<file path="src/rtl/mul_sched.sv">
// mul_sched: two requesters share one unsigned 8x8 Dadda multiplier for signed 8x8->16 products (`MUL_SCHED_RR_EN selects round-robin, else req0 priority).
// Latency: res_valid 3 cycles after operand acceptance; one transaction in flight, next accept the cycle after the result handshake.
// Backpressure: result held in DONE until res_ready; both req readys stay low whenever the scheduler is not IDLE.

module dada_mul (
  input  logic [7:0]  a,
  input  logic [7:0]  b,
  output logic [15:0] p
);
  // Column-wise Dadda reduction (heights 6,4,3,2) followed by one carry-propagate add.
  always_comb begin
    logic [15:0] cur [16];
    logic [15:0] nxt [16];
    int          hc [16];
    int          hn [16];
    logic [15:0] row0;
    logic [15:0] row1;
    int          idx;
    int          rem;
    int          d;
    logic        s;
    logic        c;
    logic        x;
    logic        y;
    logic        z;
    row0 = '0;
    row1 = '0;
    idx  = 0;
    rem  = 0;
    d    = 0;
    s    = 1'b0;
    c    = 1'b0;
    x    = 1'b0;
    y    = 1'b0;
    z    = 1'b0;
    for (int j = 0; j < 16; j++) begin
      cur[j] = '0;
      nxt[j] = '0;
      hc[j]  = 0;
      hn[j]  = 0;
    end
    for (int i = 0; i < 8; i++) begin
      for (int k = 0; k < 8; k++) begin
        cur[i+k][4'(hc[i+k])] = a[i] & b[k];
        hc[i+k] = hc[i+k] + 1;
      end
    end
    for (int st = 0; st < 4; st++) begin
      d = (st == 0) ? 6 : (st == 1) ? 4 : (st == 2) ? 3 : 2;
      for (int j = 0; j < 16; j++) begin
        nxt[j] = '0;
        hn[j]  = 0;
      end
      for (int j = 0; j < 16; j++) begin
        idx = 0;
        for (int t = 0; t < 8; t++) begin
          rem = hc[j] - idx + hn[j];
          if (rem > d) begin
            x = cur[j][4'(idx)];
            y = cur[j][4'(idx + 1)];
            if (rem == d + 1) begin
              s   = x ^ y;
              c   = x & y;
              idx = idx + 2;
            end else begin
              z   = cur[j][4'(idx + 2)];
              s   = x ^ y ^ z;
              c   = (x & y) | (x & z) | (y & z);
              idx = idx + 3;
            end
            nxt[j][4'(hn[j])] = s;
            hn[j] = hn[j] + 1;
            if (j < 15) begin
              nxt[4'(j + 1)][4'(hn[4'(j + 1)])] = c;
              hn[4'(j + 1)] = hn[4'(j + 1)] + 1;
            end
          end
        end
        for (int k = 0; k < 16; k++) begin
          if (k >= idx && k < hc[j]) begin
            nxt[j][4'(hn[j])] = cur[j][k];
            hn[j] = hn[j] + 1;
          end
        end
      end
      for (int j = 0; j < 16; j++) begin
        cur[j] = nxt[j];
        hc[j]  = hn[j];
      end
    end
    for (int j = 0; j < 16; j++) begin
      row0[j] = cur[j][0];
      row1[j] = cur[j][1];
    end
    p = row0 + row1;
  end
endmodule

module mul_sched (
  input  logic        clk,
  input  logic        rst_n,
  input  logic        req0_valid,
  input  logic [7:0]  req0_a,
  input  logic [7:0]  req0_b,
  output logic        req0_ready,
  input  logic        req1_valid,
  input  logic [7:0]  req1_a,
  input  logic [7:0]  req1_b,
  output logic        req1_ready,
  output logic        res_valid,
  output logic [15:0] res_data,
  output logic        res_id,
  input  logic        res_ready,
  output logic        busy
);
  typedef enum logic [1:0] {IDLE, CONV, MUL, DONE} state_t;

  state_t      state_q;
  state_t      state_d;
  logic [7:0]  a_q;
  logic [7:0]  b_q;
  logic [7:0]  mag_a_q;
  logic [7:0]  mag_b_q;
  logic        sign_q;
  logic        id_q;
  logic        grant_id;
  logic        accept;
  logic [15:0] prod;

`ifdef MUL_SCHED_RR_EN
  // Last granted requester; resets to 1 so requester 0 wins the first tie.
  logic last_q;

  always_comb begin
    grant_id = !req0_valid;
    if (req0_valid && req1_valid) grant_id = !last_q;
  end

  always_ff @(posedge clk) begin
    if (!rst_n)      last_q <= 1'b1;
    else if (accept) last_q <= grant_id;
  end
`else
  assign grant_id = !req0_valid;
`endif

  assign accept     = rst_n && (state_q == IDLE) && (req0_valid || req1_valid);
  assign req0_ready = accept && !grant_id;
  assign req1_ready = accept && grant_id;
  assign busy       = rst_n && (state_q != IDLE);
  assign res_valid  = rst_n && (state_q == DONE);

  dada_mul u_mul (
    .a (mag_a_q),
    .b (mag_b_q),
    .p (prod)
  );

  always_ff @(posedge clk) begin
    if (!rst_n) state_q <= IDLE;
    else        state_q <= state_d;
  end

  always_comb begin
    state_d = state_q;
    case (state_q)
      IDLE:    if (accept) state_d = CONV;
      CONV:    state_d = MUL;
      MUL:     state_d = DONE;
      DONE:    if (res_ready) state_d = IDLE;
      default: state_d = IDLE;
    endcase
  end

  always_ff @(posedge clk) begin
    if (!rst_n) begin
      a_q      <= '0;
      b_q      <= '0;
      id_q     <= 1'b0;
      mag_a_q  <= '0;
      mag_b_q  <= '0;
      sign_q   <= 1'b0;
      res_data <= '0;
      res_id   <= 1'b0;
    end else begin
      case (state_q)
        IDLE: if (accept) begin
          a_q  <= grant_id ? req1_a : req0_a;
          b_q  <= grant_id ? req1_b : req0_b;
          id_q <= grant_id;
        end
        // 0x80 negates to itself, which reads correctly as unsigned 128.
        CONV: begin
          mag_a_q <= a_q[7] ? (~a_q + 8'd1) : a_q;
          mag_b_q <= b_q[7] ? (~b_q + 8'd1) : b_q;
          sign_q  <= a_q[7] ^ b_q[7];
        end
        MUL: begin
          res_data <= sign_q ? (~prod + 16'd1) : prod;
          res_id   <= id_q;
        end
        default: ;
      endcase
    end
  end
endmodule

</file>
<file path="config.mk">
export PLATFORM = asap7
export DESIGN_NAME = mul_sched
export DESIGN_NICKNAME = d
export VERILOG_FILES = /design/src/rtl/mul_sched.sv
export SDC_FILE = /design/constraint.sdc
export NUM_CORES = 1
export LEC_CHECK = 0
export CORE_UTILIZATION = 53
export CORNER = WC
export CTS_BUF_LIST = BUFx8_ASAP7_75t_R
export DETAILED_ROUTE_END_ITERATION = 8
export DONT_BUFFER_PORTS = 1
export GPL_TIMING_DRIVEN = 1
export HOLD_SLACK_MARGIN = 6.0
export PLACE_DENSITY = 0.69
export SYNTH_ARGS = -nofsm -noshare
export SYNTH_HDL_FRONTEND = slang
export SYNTH_SLANG_ARGS = --single-unit
</file>
<file path="constraint.sdc">
# times in ps, capacitances in fF
create_clock -name clk -period 2100 [get_ports clk]
set_clock_uncertainty 15 [all_clocks]
set_input_delay 315 -clock clk [delete_from_list [all_inputs] [get_ports clk]]
set_output_delay 315 -clock clk [all_outputs]
set_load 5 [all_outputs]
</file>
<file path="asap7_excerpts/config.mk">
# Excerpt of asap7/config.mk
# A value set with ?= is a default, which the design's own settings replace.
export DONT_USE_CELLS          = *x1p*_ASAP7* *xp*_ASAP7*
export DONT_USE_CELLS          += SDF* ICG*
export PLACE_DENSITY ?= 0.60
export MIN_ROUTING_LAYER       ?= M2
export MIN_CLK_ROUTING_LAYER   ?= M4
export MAX_ROUTING_LAYER       ?= M7
</file>
<file path="asap7_excerpts/tech.lef">
# Excerpt of asap7/lef/asap7_tech_1x_201209.lef
LAYER M1
  TYPE ROUTING ;
  DIRECTION VERTICAL ;
  PITCH 0.036 ;
  WIDTH 0.018 ;
END M1
LAYER M2
  TYPE ROUTING ;
  DIRECTION HORIZONTAL ;
  WIDTH 0.018 ;
  PITCH 0.045 0.036 ;
END M2
LAYER M3
  TYPE ROUTING ;
  DIRECTION VERTICAL ;
  PITCH 0.036 ;
  WIDTH 0.018 ;
END M3
LAYER M4
  TYPE ROUTING ;
  DIRECTION HORIZONTAL ;
  PITCH 0.048 ;
  WIDTH 0.024 ;
END M4
LAYER M5
  TYPE ROUTING ;
  DIRECTION VERTICAL ;
  PITCH 0.048 ;
  WIDTH 0.024 ;
END M5
LAYER M6
  TYPE ROUTING ;
  DIRECTION HORIZONTAL ;
  PITCH 0.064 ;
  WIDTH 0.032 ;
END M6
LAYER M7
  TYPE ROUTING ;
  DIRECTION VERTICAL ;
  PITCH 0.064 ;
  WIDTH 0.032 ;
  TYPE ROUTING ;
  DIRECTION VERTICAL ;
END M7
# Excerpt of asap7/lef/asap7sc7p5t_28_R_1x_220121a.lef
SITE asap7sc7p5t
  CLASS CORE ;
  SIZE 0.054 BY 0.270 ;
END asap7sc7p5t
</file>
<file path="asap7_excerpts/setRC.tcl">
# Excerpt of asap7/setRC.tcl
# kohm/um and fF/um, for estimates until the routed wires are extracted.
set_layer_rc -layer M2 -resistance 4.62311E-02 -capacitance 1.84542E-01
set_layer_rc -layer M3 -resistance 3.63251E-02 -capacitance 1.53955E-01
set_layer_rc -layer M4 -resistance 2.03083E-02 -capacitance 1.89434E-01
set_layer_rc -layer M5 -resistance 1.93005E-02 -capacitance 1.71593E-01
set_layer_rc -layer M6 -resistance 1.18619E-02 -capacitance 1.76146E-01
set_layer_rc -layer M7 -resistance 1.25311E-02 -capacitance 1.47030E-01
set_wire_rc -signal -resistance 3.23151E-02 -capacitance 1.73323E-01
set_wire_rc -clock -resistance 5.13971E-02 -capacitance 1.44549E-01
</file>
<file path="asap7_excerpts/cells.lib">
/* Parts of the Liberty data used for synthesis and timing (excerpt, values as in the source). It
   holds, for a selection of cell families, the type with the most total area after synthesis (run
   1). It also covers part of the worst setup path after synthesis (run 1). Delay tables are given
   for some arcs of that path, cut to the rows and columns near its slews and loads. Where several
   tables fit an arc's edges, the slowest sets its delay; tables that set no delay on this path are
   left out. The other tables are samples, cut to their first index points. All files have the units
   and conditions of the first. Everything else is left out. */
/* asap7/lib/NLDM/asap7sc7p5t_AO_RVT_SS_nldm_211120.lib.gz */
library (asap7sc7p5t_AO_RVT_SS_nldm_211120) {
  delay_model : table_lookup;
  capacitive_load_unit (1,ff);
  leakage_power_unit : "1pW";
  time_unit : "1ps";
  voltage_unit : "1V";
  nom_temperature : 100;
  nom_voltage : 0.63;
  operating_conditions (PVT_0P63V_100C) {
    process : 1;
    temperature : 100;
    voltage : 0.63;
  }
  lu_table_template (delay_template_7x7_x1) {
    variable_1 : input_net_transition;
    variable_2 : total_output_net_capacitance;
  }
  cell (AO211x2_ASAP7_75t_R) {
    area : 0.23328;
    pin (Y) {
      direction : output;
      function : "(A1 * A2) + (B) + (C)";
      timing () {
        related_pin : "A2";
        timing_sense : positive_unate;
        timing_type : combinational;
        cell_fall (delay_template_7x7_x1) {
          index_1 ("10, 20, 40");
          index_2 ("1.44, 2.88, 5.76, 11.52");
          values ( \
            "37.5128, 42.806, 51.4702, 66.5741", \
            "39.7331, 45.0265, 53.6756, 68.8023", \
            "43.445, 48.8064, 57.4638, 72.5882" \
          );
        }
      }
    }
    pin (A1) {
      direction : input;
      capacitance : 0.843544;
      rise_capacitance : 0.834482;
      fall_capacitance : 0.843544;
    }
    pin (A2) {
      direction : input;
      capacitance : 0.793978;
      rise_capacitance : 0.789468;
      fall_capacitance : 0.793978;
    }
    pin (B) {
      direction : input;
      capacitance : 0.768002;
      rise_capacitance : 0.759513;
      fall_capacitance : 0.768002;
    }
    pin (C) {
      direction : input;
      capacitance : 0.807729;
      rise_capacitance : 0.807729;
      fall_capacitance : 0.805662;
    }
  }
}
/* asap7/lib/NLDM/asap7sc7p5t_INVBUF_RVT_SS_nldm_220122.lib.gz */
library (asap7sc7p5t_INVBUF_RVT_SS_nldm_211120) {
  lu_table_template (delay_template_7x7_x1) {
    variable_1 : input_net_transition;
    variable_2 : total_output_net_capacitance;
  }
  cell (BUFx2_ASAP7_75t_R) {
    area : 0.0729;
    leakage_power () {
      value : 1885.9;
    }
    pin (Y) {
      direction : output;
      function : "A";
      timing () {
        related_pin : "A";
        timing_sense : positive_unate;
        timing_type : combinational;
        cell_fall (delay_template_7x7_x1) {
          index_1 ("10, 20");
          index_2 ("5.76, 11.52");
          values ( \
            "41.8852, 56.3616", \
            "45.5072, 60.0092" \
          );
        }
      }
    }
    pin (A) {
      direction : input;
      capacitance : 0.5065;
      rise_capacitance : 0.5065;
      fall_capacitance : 0.506375;
    }
  }
  cell (INVx1_ASAP7_75t_R) {
    area : 0.04374;
    pin (Y) {
      direction : output;
      function : "!A";
      timing () {
        related_pin : "A";
        timing_sense : negative_unate;
        timing_type : combinational;
        cell_rise (delay_template_7x7_x1) {
          index_1 ("10, 20, 40, 80");
          index_2 ("0.72, 1.44, 2.88, 5.76");
          values ( \
            "11.7055, 16.4251, 25.6911, 44.1006", \
            "15.21, 20.0288, 29.3156, 47.7034", \
            "20.1677, 26.8262, 36.9058, 55.3468", \
            "26.7299, 36.0015, 49.924, 70.5385" \
          );
        }
      }
    }
    pin (A) {
      direction : input;
      capacitance : 0.578766;
      rise_capacitance : 0.578766;
      fall_capacitance : 0.578112;
    }
  }
}
/* asap7/lib/NLDM/asap7sc7p5t_OA_RVT_SS_nldm_211120.lib.gz */
library (asap7sc7p5t_OA_RVT_SS_nldm_211120) {
  cell (OA211x2_ASAP7_75t_R) {
    area : 0.11664;
    leakage_power () {
      value : 2244.72;
    }
    pin (Y) {
      direction : output;
      function : "(A1 * B * C) + (A2 * B * C)";
    }
    pin (A1) {
      direction : input;
      capacitance : 0.452518;
      rise_capacitance : 0.450054;
      fall_capacitance : 0.452518;
    }
    pin (A2) {
      direction : input;
      capacitance : 0.481403;
      rise_capacitance : 0.481403;
      fall_capacitance : 0.480953;
    }
    pin (B) {
      direction : input;
      capacitance : 0.364942;
      rise_capacitance : 0.364942;
      fall_capacitance : 0.359935;
    }
    pin (C) {
      direction : input;
      capacitance : 0.375156;
      rise_capacitance : 0.375156;
      fall_capacitance : 0.368269;
    }
  }
}
/* asap7/lib/NLDM/asap7sc7p5t_SEQ_RVT_SS_nldm_220123.lib */
library (asap7sc7p5t_SEQ_RVT_SS_nldm_220123) {
  power_lut_template (passive_power_template_7x1) {
    variable_1 : input_transition_time;
  }
  cell (DFFHQNx1_ASAP7_75t_R) {
    area : 0.2916;
    leakage_power () {
      value : 3148.24;
    }
    pin (QN) {
      direction : output;
      function : "IQN";
    }
    pin (CLK) {
      direction : input;
      capacitance : 0.446638;
      rise_capacitance : 0.446567;
      fall_capacitance : 0.446638;
      internal_power () {
        when : "(!D * !QN)";
        fall_power (passive_power_template_7x1) {
          index_1 ("5, 10, 20");
          values ( \
            "0.451302, 0.449199, 0.445102" \
          );
        }
      }
    }
    pin (D) {
      direction : input;
      capacitance : 0.524726;
      rise_capacitance : 0.524726;
      fall_capacitance : 0.518657;
    }
    ff (IQN,IQNN) {
      clocked_on : "CLK";
      next_state : "!D";
    }
  }
}
/* asap7/lib/NLDM/asap7sc7p5t_SIMPLE_RVT_SS_nldm_211120.lib.gz */
library (asap7sc7p5t_SIMPLE_RVT_SS_nldm_211120) {
  lu_table_template (delay_template_7x7_x1) {
    variable_1 : input_net_transition;
    variable_2 : total_output_net_capacitance;
  }
  cell (AND4x2_ASAP7_75t_R) {
    area : 0.11664;
    pin (Y) {
      direction : output;
      function : "(A * B * C * D)";
      timing () {
        related_pin : "B";
        timing_sense : positive_unate;
        timing_type : combinational;
        cell_rise (delay_template_7x7_x1) {
          index_1 ("20, 40");
          index_2 ("1.44, 2.88");
          values ( \
            "53.5712, 60.9657", \
            "58.2064, 65.751" \
          );
        }
      }
    }
    pin (A) {
      direction : input;
      capacitance : 0.551918;
      rise_capacitance : 0.551509;
      fall_capacitance : 0.551918;
    }
    pin (B) {
      direction : input;
      capacitance : 0.510145;
      rise_capacitance : 0.510145;
      fall_capacitance : 0.500609;
    }
    pin (C) {
      direction : input;
      capacitance : 0.506516;
      rise_capacitance : 0.506516;
      fall_capacitance : 0.496073;
    }
    pin (D) {
      direction : input;
      capacitance : 0.524189;
      rise_capacitance : 0.524189;
      fall_capacitance : 0.512559;
    }
  }
  cell (MAJx2_ASAP7_75t_R) {
    area : 0.13122;
    pin (Y) {
      direction : output;
      function : "(A * B) + (A * C) + (B * C)";
      timing () {
        related_pin : "B";
        timing_sense : positive_unate;
        timing_type : combinational;
        when : "(A * !C)";
        cell_fall (delay_template_7x7_x1) {
          index_1 ("80, 160, 320");
          index_2 ("1.44, 2.88");
          values ( \
            "64.5474, 70.1343", \
            "80.3838, 86.2804", \
            "101.605, 108.116" \
          );
        }
      }
    }
    pin (A) {
      direction : input;
      capacitance : 0.55588;
      rise_capacitance : 0.555594;
      fall_capacitance : 0.55588;
    }
    pin (B) {
      direction : input;
      capacitance : 1.04623;
      rise_capacitance : 1.03783;
      fall_capacitance : 1.04623;
    }
    pin (C) {
      direction : input;
      capacitance : 0.882621;
      rise_capacitance : 0.882621;
      fall_capacitance : 0.880914;
    }
  }
  cell (NOR2x1_ASAP7_75t_R) {
    area : 0.08748;
    leakage_power () {
      value : 1352.53;
    }
    pin (Y) {
      direction : output;
      function : "(!A * !B)";
      timing () {
        related_pin : "B";
        timing_sense : negative_unate;
        timing_type : combinational;
        cell_rise (delay_template_7x7_x1) {
          index_1 ("20, 40, 80");
          index_2 ("0.72, 1.44");
          values ( \
            "16.5138, 21.2471", \
            "20.4932, 26.8619", \
            "25.4163, 33.7926" \
          );
        }
      }
    }
    pin (A) {
      direction : input;
      capacitance : 0.940205;
      rise_capacitance : 0.913092;
      fall_capacitance : 0.940205;
    }
    pin (B) {
      direction : input;
      capacitance : 0.955654;
      rise_capacitance : 0.955654;
      fall_capacitance : 0.953931;
    }
  }
  cell (OR4x1_ASAP7_75t_R) {
    area : 0.10206;
    pin (Y) {
      direction : output;
      function : "(A) + (B) + (C) + (D)";
      timing () {
        related_pin : "D";
        timing_sense : positive_unate;
        timing_type : combinational;
        cell_fall (delay_template_7x7_x1) {
          index_1 ("20, 40, 80");
          index_2 ("1.44, 2.88, 5.76");
          values ( \
            "66.0229, 76.118, 92.8381", \
            "69.2171, 79.3043, 96.0238", \
            "74.7798, 84.9038, 101.72" \
          );
        }
      }
    }
    pin (A) {
      direction : input;
      capacitance : 0.553988;
      rise_capacitance : 0.553988;
      fall_capacitance : 0.55117;
    }
    pin (B) {
      direction : input;
      capacitance : 0.50988;
      rise_capacitance : 0.503481;
      fall_capacitance : 0.50988;
    }
    pin (C) {
      direction : input;
      capacitance : 0.505853;
      rise_capacitance : 0.497947;
      fall_capacitance : 0.505853;
    }
    pin (D) {
      direction : input;
      capacitance : 0.524946;
      rise_capacitance : 0.515291;
      fall_capacitance : 0.524946;
    }
  }
  cell (XNOR2x2_ASAP7_75t_R) {
    area : 0.16038;
    leakage_power () {
      value : 3279.96;
    }
    pin (Y) {
      direction : output;
      function : "(A * B) + (!A * !B)";
    }
    pin (A) {
      direction : input;
      capacitance : 0.902191;
      rise_capacitance : 0.901377;
      fall_capacitance : 0.902191;
    }
    pin (B) {
      direction : input;
      capacitance : 0.858791;
      rise_capacitance : 0.858791;
      fall_capacitance : 0.773648;
    }
  }
}
</file>
# --- Word-level counts from Yosys, hierarchy flattened ---
# Index checks and enable logic that the tools add are counted.
# Widths: inputs -> output; s select.
totals:
  reg_bits: 53
  input_bits: 37
  out_inout_bits: 21
op_classes:
  add_sub_neg: 4
  eq_ne: 5
  muxes: 8
  bitwise_logic: 174
  reduce_logical: 12
ops:
  columns: ["op", "n"]
  rows:
  - ["$and 1x1->1", 99]
  - ["$xor 1x1->1", 52]
  - ["$mux 8", 4]
  - ["$or 1x1->1", 20]
  - ["$add 15x14->16", 1]
  - ["$add 16x1->16 const B", 1]
  - ["$add 8x1->8 const B", 2]
  - ["$mux 16", 1]
  - ["$not 16->16", 1]
  - ["$not 8->8", 2]
  - ["$pmux 2 s4", 1]
  - ["$logic_and 1x1->1", 6]
  - ["$eq 2x2->1 const B", 2]
  - ["$mux 2", 2]
  - ["$ne 2x2->1 const B", 2]
  - ["$reduce_and 2->1", 2]
  - ["$eq 2x1->1 const B", 1]
  - ["$logic_not 2->1", 1]
  - ["$reduce_bool 2->1", 1]
  - ["$logic_not 1->1", 1]
  - ["$logic_or 1x1->1", 1]

# --- Logic depth before layout (Yosys ltp) ---
# Gate-level depths: netlist (run 1).
depth:
  word_depth: 13
  ltp_mapped: 22
  depth_no_buf: 19

# --- Cells and area by module ---
# A second synthesis (run 1) with hierarchy kept.
hier_totals:
  hier_cells: 598
  area_unflattened_um2: 70.990
by_module_without_submodules:
  columns: ["mod", "n_inst", "cells_per_inst", "area_per_inst_um2", "seq_area_each_um2"]
  rows:
  - ["mul_sched", 1, 386, 46.029, 15.455]
  - ["dada_mul", 1, 212, 24.961, 0.000]

# --- Worst setup path after synthesis (run 1) ---
# OpenSTA, ideal clock, no wires.
synth_timing:
  path_kind: "reg2reg"
  start: "register mag_a_q[0]"
  end: "register res_data[14]"
  setup_time_ps: 30.0
  t_arrival_ps: 1041.4
  required_ps: 2055.0
  setup_slack_ps: 1013.7
  stages_incl_launch_ff: 19
  synth_period_minus_slack_ps: 1086.3
  path_cell_list: "DFFHQNx1 -> BUFx6f -> BUFx2 -> NOR2x1 -> XNOR2x2 -> FAx1 -> INVx1 -> FAx1 -> INVx1 -> FAx1 -> MAJx2 -> INVx1 -> FAx1 -> OR2x2 -> OR2x2 -> OR4x1 -> AO211x2 -> NAND2x1 -> AND4x2"
synth_via:
  elab_chain_len: 13
  elab_cells_between_ends: 87
  cone_classes: "add/sub (2); mux (1); bitwise (84)"
synth_rtl:
  columns: ["element", "line_no", "source"]
  rows:
  - ["start: declaration", "122", "logic [7:0] mag_a_q;"]
  - ["start signal: assignment", "194", "mag_a_q <= a_q[7] ? (~a_q + 8'd1) : a_q;"]
  - ["$and 1x1->1", "44", "cur[i+k][4'(hc[i+k])] = a[i] & b[k];"]
  - ["$xor 1x1->1 (tied with other cells) (2 in a row)", "67", "s = x ^ y ^ z;"]
  - ["$and 1x1->1 (tied with other cells)", "68", "c = (x & y) | (x & z) | (y & z);"]
  - ["$or 1x1->1 (tied with other cells)", "68", null]
  - ["$or 1x1->1 / $xor 1x1->1 (equally long branches)", "68, 67", null]
  - ["$and 1x1->1 (tied with other cells)", "68", null]
  - ["$or 1x1->1 / $xor 1x1->1 (equally long branches) (2 in a row)", "68, 67", null]
  - ["$add 15x14->16 (*)", "95", "p = row0 + row1;"]
  - ["$not 16->16", "199", "res_data <= sign_q ? (~prod + 16'd1) : prod;"]
  - ["$add 16x1->16", "199", null]
  - ["$mux 16 (*)", "199", null]
  - ["end signal: assignment", "199", null]
  - ["end: declaration", "111", "output logic [15:0] res_data,"]
# Every way passes the cells marked *; elsewhere a longest branch is shown, timed or not.
# A chain may end at the register's enable or synchronous reset.

# --- Final worst setup path (run 1) ---
# Same ends and word-level chain as after synthesis.

# --- Use of the excerpt's cells after synthesis (run 1) ---
synth_cells_by_type:
  columns: ["lib_cell", "n", "total_area_um2"]
  rows:
  - ["DFFHQNx1", 53, 15.455]
  - ["XNOR2x2", 39, 6.255]
  - ["NOR2x1", 54, 4.724]
  - ["BUFx2", 55, 4.010]
  - ["OA211x2", 32, 3.732]
  - ["INVx1", 69, 3.018]
  - ["MAJx2", 14, 1.837]
  - ["OR4x1", 8, 0.816]
  - ["AO211x2", 1, 0.233]
  - ["AND4x2", 1, 0.117]
  - ["other types (32)", 281, 31.872]
  - ["total", 607, 72.069]

# --- Cell delays on the worst setup path before layout (run 1) ---
# OpenSTA, ideal clock, no wires.
synth_launch:
  path_kind: "reg2reg"
  launch_clk_at_ps: 0.0
synth_path_arcs:
  columns: ["lib_cell", "pins", "edge_in_out", "input_slew_ps", "load_fF", "cell_delay_ps", "out_arrival_ps"]
  rows:
  - ["DFFHQNx1", "CLK->QN", "rise->fall", 0.0, 1.12, 71.7, 71.7]
  - ["BUFx6f", "A->Y", "fall->fall", 35.8, 5.87, 37.8, 109.5]
  - ["BUFx2", "A->Y", "fall->fall", 17.7, 7.24, 48.4, 157.9]
  - ["NOR2x1", "B->Y", "fall->rise", 42.6, 0.86, 22.1, 180.0]
  - ["XNOR2x2", "B->Y", "rise->fall", 28.1, 1.40, 58.0, 237.9]
  - ["FAx1", "CI->CON", "fall->rise", 18.7, 0.86, 33.5, 271.4]
  - ["FAx1", "CON->SN", "rise->fall", 58.3, 0.58, 26.3, 297.7]
  - ["INVx1", "A->Y", "fall->rise", 34.7, 1.84, 27.8, 325.5]
  - ["FAx1", "B->SN", "rise->fall", 34.9, 0.58, 60.8, 386.3]
  - ["INVx1", "A->Y", "fall->rise", 36.0, 1.39, 25.0, 411.3]
  - ["FAx1", "CI->SN", "rise->fall", 29.7, 4.04, 164.3, 575.6]
  - ["MAJx2", "B->Y", "fall->fall", 129.1, 2.63, 79.0, 654.6]
  - ["INVx1", "A->Y", "fall->rise", 28.5, 1.39, 22.5, 677.2]
  - ["FAx1", "CI->SN", "rise->fall", 27.7, 1.38, 82.6, 759.7]
  - ["OR2x2", "A->Y", "fall->fall", 57.9, 2.34, 51.1, 810.8]
  - ["OR2x2", "A->Y", "fall->fall", 23.0, 2.49, 44.0, 854.8]
  - ["OR4x1", "D->Y", "fall->fall", 22.9, 1.64, 67.9, 922.7]
  - ["AO211x2", "A2->Y", "fall->fall", 32.0, 3.32, 48.6, 971.3]
  - ["NAND2x1", "A->Y", "fall->rise", 26.1, 0.51, 20.9, 992.2]
  - ["AND4x2", "B->Y", "rise->rise", 21.2, 0.52, 49.1, 1041.4]
synth_capture:
  t_arrival_ps: 1041.4
  required_ps: 2055.0
  setup_slack_ps: 1013.7

==> results of run 1 <==
[logic make-up after synthesis]
group / count (synthesis) / share of synthesized area
and+or+nand+nor: 206 / 0.257
DFF: 53 / 0.214
adders and majority gates: 27 / 0.0623
xor gates and xnor gates: 66 / 0.150
buffers and inverters: 137 / 0.120
AOI/OAI and AO/OA: 118 / 0.196
[per-stage QoR]
| step | setup slack (ps) | power [mW] | hold WS, ps | utilization |
|---|---|---|---|---|
| after floorplan | 1014 | 0.0569 | 84.3 | - |
| after global placement | 957 | 0.0557 | 88.9 | 0.524 |
| after detailed placement | 934 | 0.0560 | 89.8 | 0.524 |
| after CTS | 935 | 0.0699 | 90.8 | 0.533 |
| after global routing | 887 | 0.0719 | 94.5 | 0.533 |
| final | 937 | 0.0696 | 89.5 | 0.533 |
[Yosys cell counts (all sizes together) (2+ instances only)]
cell,count
OA21,16
AO221,20
XNOR2,56
AO31,2
AND3,34
AND2,33
NOR2,54
DFFHQN,53
OAI21,8
AO21,25
XOR2,10
OR2,28
INV,70
AND4,5
OR3,19
AOI211,3
FA,13
AOI21,4
OA211,32
BUF,67
NOR3,2
NAND2,20
MAJ,14
OR4,8
AO22,3
[registers in the layout, indices dropped and copies added, names as in the netlist]
register  count
b_q           8
mag_a_q       8
res_id        1
mag_b_q       8
a_q           8
res_data     16
sign_q        1
id_q          1
state_q       2
[worst register-to-register path: stages, from the launching register on]
cell and delay [ps]:
DFFHQNx1 176, NOR2x1 66, XNOR2x2 55, XNOR2x2 58, FAx1 88, INVx1 29, FAx1 105, INVx1 46
MAJx2 52, MAJx2 51, INVx1 24, FAx1 87, OR2x2 55, OR2x2 45, OR4x1 69, AO211x2 51
NAND2x1 23, AND4x2 51
[layer usage]
metal / vias up / track usage / wire [µm]
M1: 1819 / - / -
M2: 2495 / 0.160 / 423
M3: 181 / 0.174 / 609
M4: 24 / 0.0263 / 90
M5: 0 / 0.0191 / 25
M6: 0 / 0 / 0
M7: - / 0 / 0
[where the power goes]
group          total [mW]  leakage [nW]  internal [mW]  switching, mW
Sequential         0.0309           142         0.0267        0.00403
Clock              0.0145          19.3        0.00678        0.00774
Combinational      0.0242           756         0.0117         0.0118
Total              0.0696           917         0.0452         0.0235
[final cells by class]
class / instances / area [µm²] / area share
clock buffer: 5 / 0.875 / 0.0125
clock inverter: 3 / 0.204 / 0.00291
inverter: 70 / 3.11 / 0.0443
multi-input combinational: 417 / 48.0 / 0.684
sequential: 53 / 15.5 / 0.220
tap: 84 / 2.45 / 0.0349
timing repair buffer: 1 / 0.0729 / 0.00104
[final timing paths]
path                                    end  slack (ps)  cells after the start
setup / recovery  res_data[14]$_SDFFE_PN0P_         937                     17
hold / removal     res_data[0]$_SDFFE_PN0P_          89                      2
setup reg to reg  res_data[14]$_SDFFE_PN0P_         937                     17
hold reg to reg    res_data[0]$_SDFFE_PN0P_          89                      2
[cells in the final DEF (no fill, tap or decap), types with 25 or more instances in the layout]
| master | n |
|---|---|
| AND2x2 | 33 |
| AND3x1 | 34 |
| AO21x1 | 25 |
| DFFHQNx1 | 53 |
| INVx1 | 69 |
| NOR2x1 | 54 |
| OA211x2 | 32 |
| OR2x2 | 28 |
| XNOR2x2 | 39 |
==> flow_summary.ini, run 1 <==
[die]
ios = 58
dieWidth_um = 13.7
die_area_um2 = 187
die_y_um = 13.7
initial_utilization = 0.547
core-area_um2 = 132
num_rows = 42

[drt]
via_count = 4519
wirelength_mm = 1.15
vias_per_cell = 7.14
first_pass_iters = 4
wl_per_cell_um = 1.82
initialDrtViolationCount = 115
ant_nets = 0
detail_route.drc_violations = 0

[clock_network]
cts-buffers-inserted = 5
postCtsSetupRepairBufs = 0
path_clk_slew_ps = 29
clock-root-buffer = BUFx8
cts_tree = built
cts_buffer_depth = 2
cts_hold_buf = 0
htree_levels = 2
cts-resized-gates = 0
clock_sinks = 53
clock_latency_ps = 72

[global_route]
grt_usage = 0.0786
grt_pass1_wl_mm = 1.91
overflow = 0
grt_pass1_vias = 4309
grt_max_degree = 57

[setup_path]
crit_chain = NOR2x1 -> XNOR2x2 -> XNOR2x2 -> FAx1 -> INVx1 -> FAx1 -> INVx1 -> MAJx2 -> MAJx2 -> INVx1 -> FAx1 -> OR2x2 -> OR2x2 -> OR4x1 -> AO211x2 -> NAND2x1 -> AND4x2
slowest_delay_ps = 176
crit_arrival_ps = 1200
cp_slowest_cell = DFFHQNx1
r2r-start = mag_a_q[0]$_SDFFE_PN0P_
startpoint = mag_a_q[0]$_SDFFE_PN0P_
required_ps = 2137
start_kind = flip-flop
critPathTopFamily = adder cells
worst-path-buf-inv = 3
crit_fanout = 17
worstSetupEndpointType = flip-flop
critPathKind = reg2reg

[sta]
hold_viol = 0
relSlewSlack = 0.179
slew_violations = 0
fin_tns_setup_ps = 0
period_share = 0.554
rsz0062_at_grt = no
setup_viol = 0
min_period_ps = 1163
fmax_ghz = 0.860
worst_pin_slew_ps = 263

[pwr]
ir_worst_vdd_mv = 0.376
p_leak_nw = 917
cellPowerDensity_nw_per_um2 = 993

[outcome]
status = finished clean

[yosys]
seq_area_frac_synth = 0.214
synth-async-reset-ratio = 0
ys.warnings.count = 3
yosys.area.top_type_share = 0.214
synth_nets = 657
synth_cells = 607
synth_top_flop_cell = DFFHQNx1
ys_types = 42
synth.area.top_cells = DFFHQNx1 21%, XNOR2x2 8.7%, NOR2x1 6.6%, BUFx2 5.6%, OA211x2 5.2%
yosys.area.top_type = DFFHQNx1
yosys_register_bits = 53
netlist_area_um2 = 72.1
avgSynthCellArea_um2 = 0.119

[worst_hold_path]
hp-start = res_data[0]$_SDFFE_PN0P_
hold_path.class = reg2reg

[place]
port_buffers = 0
dpl_cell_area_um2 = 69.0
placed_cells = 625
gp_congestion = 0.563
hpwl_um = 917

[cells_and_area]
n_fill_cell = 719
diodes = 0
final_area_um2 = 70.1
drive_gt1_frac = 0.344
fin_nets = 598
area.growth.synth_to_final_pct = -2.71
fin_cells = 633

[job]
timing.max_cap.violations = 0
Note: power is estimated with default switching activity, not from simulation.
==> run 2, diff against run 1 <==
==> constraint.sdc (replaced) <==
# times in ps, capacitances in fF
create_clock -name clk -period 1190 [get_ports clk]
set_clock_uncertainty 15 [all_clocks]
set_input_delay 178.5 -clock clk [delete_from_list [all_inputs] [get_ports clk]]
set_output_delay 178.5 -clock clk [all_outputs]
set_load 5 [all_outputs]
==> flow_summary.ini, run 2 (synthesis gave the netlist of run 1 again) <==
[place]
port_buffers = 0
dpl_cell_area_um2 = 69.8
hpwl_um = 923
gp_congestion = 0.579
placed_cells = 636

[setup_path]
start_kind = flip-flop
crit_fanout = 8
critPathTopFamily = adder cells
required_ps = 1227
crit_chain = NOR2x1 -> XNOR2x2 -> FAx1 -> INVx1 -> FAx1 -> INVx1 -> FAx1 -> MAJx2 -> INVx1 -> FAx1 -> OR2x2 -> OR2x2 -> OR4x1 -> AO211x2 -> NAND2x1 -> AND4x2
r2r-start = mag_a_q[1]$_SDFFE_PN0P_
slowest_delay_ps = 176
rr_worst_depth = 16
r2r-end = res_data[14]$_SDFFE_PN0P_
critPathKind = reg2reg
cp_slowest_cell = FAx1
crit_arrival_ps = 1146
worst-path-buf-inv = 3
worstSetupEndpointType = flip-flop
crit_top_cell = FAx1
r2r_slack_ps = 81

[worst_hold_path]
min_to = res_data[0]$_SDFFE_PN0P_
hold_path.class = reg2reg
worstHoldPathCells = 2
hp-start = res_data[0]$_SDFFE_PN0P_

[sta]
fmax_ghz = 0.902
min_period_ps = 1109
relSlewSlack = 0.204
hold_viol = 0
setup_viol = 0
period_share = 0.932
rsz0062_at_grt = no
fin_tns_setup_ps = 0
worst_pin_slew_ps = 255
slew_violations = 0

[cells_and_area]
fin_cells = 644
final_area_um2 = 70.9
largest_reg_flops = 16
area.growth.synth_to_final_pct = -1.60
fin_nets = 609
final_common_cell = INVx1
regMostFlops = res_data
final_cell_mix = 69 x INVx1, 54 x NOR2x1, 53 x DFFHQNx1
diodes = 0
drive_gt1_frac = 0.357

[outcome]
status = finished clean

[die]
die_area_um2 = 187
core-area_um2 = 132
die_y_um = 13.7
dieWidth_um = 13.7
ios = 58
initial_utilization = 0.547
num_rows = 42

[clock_network]
path_clk_slew_ps = 29
clock_latency_ps = 72
cts-resized-gates = 0
cts_tree = built
clock-root-buffer = BUFx8
htree_levels = 2
cts_hold_buf = 0
cts-buffers-inserted = 5
postCtsSetupRepairBufs = 0
cts_buffer_depth = 2
clock_sinks = 53

[drt]
wirelength_mm = 1.12
m2_length_um = 412
first_pass_iters = 4
wl_m4_um = 87
initialDrtViolationCount = 112
dr_wl_m3_um = 592
via_count = 4454
ant_nets = 0
vias_per_cell = 6.92
detail_route.drc_violations = 0
highest_layer = M5
wl_per_cell_um = 1.73

[global_route]
grt_pass1_vias = 4252
overflow = 0
grt_max_degree = 57
grt_usage = 0.0774
grt_pass1_wl_mm = 1.88

[pwr]
p_leak_nw = 930
ir_worst_vdd_mv = 0.804
cellPowerDensity_nw_per_um2 = 1730

[job]
timing.max_cap.violations = 0
run 2: report_power, final:
part           switching (mW)  internal, mW  leakage [nW]  total, mW
clock                  0.0137        0.0119          19.3     0.0256
sequential            0.00483        0.0471           142     0.0521
combinational          0.0230        0.0213           769     0.0451
total                  0.0415        0.0803           930      0.123
run 2: cell type report:
type                            instances  area (µm²)
Tap cell                               84        2.45
Sequential cell                        53        15.5
Clock inverter                          3       0.204
Fill cell                             689        60.7
Timing Repair Buffer                   12       0.875
Clock buffer                            5       0.875
Multi-Input combinational cell        417        48.0
Inverter                               70        3.11
run 2: metal layers:
metal,track usage,vias up
M1,-,1838
M2,0.155,2429
M3,0.172,163
M4,0.0270,24
M5,0.0184,0
M6,0,0
M7,0,-
run 2: worst max path at each step:
stage / from / endpoint / slack (ps) / cells past startpoint
finish: mag_a_q[1]$_SDFFE_PN0P_ / res_data[14]$_SDFFE_PN0P_ / 81 / 16
global route: mag_b_q[4]$_SDFFE_PN0P_ / res_data[14]$_SDFFE_PN0P_ / 28 / 15
CTS: mag_b_q[4]$_SDFFE_PN0P_ / res_data[14]$_SDFFE_PN0P_ / 79 / 15
detailed placement: mag_a_q[1]$_SDFFE_PN0P_ / res_data[14]$_SDFFE_PN0P_ / 76 / 16
global placement: mag_a_q[0]$_SDFFE_PN0P_ / res_data[14]$_SDFFE_PN0P_ / 105 / 18
floorplan: mag_a_q[0]$_SDFFE_PN0P_ / res_data[14]$_SDFFE_PN0P_ / 104 / 18
run 2: worst register-to-register path: cells and delay by family, from the launching register on:
| kind | cells | stage delay (ps) |
|---|---|---|
| and+or+nand+nor | 6 | 276 |
| DFF | 1 | 120 |
| adders and majority gates | 5 | 483 |
| xor gates and xnor gates | 1 | 63 |
| AOI/OAI and AO/OA | 1 | 50 |
| buffers and inverters | 3 | 83 |
run 2: per-stage QoR:
step / setup WS, ps / utilization / power, mW / hold WS, ps
global route: 28.3 / 0.539 / 0.127 / 93.3
detailed placement: 76.3 / 0.530 / 0.0988 / 89.9
CTS: 79.2 / 0.539 / 0.123 / 90.9
finish: 81.2 / 0.539 / 0.123 / 89.1
floorplan: 104 / - / 0.0996 / 84.3
global placement: 105 / 0.530 / 0.0984 / 88.8
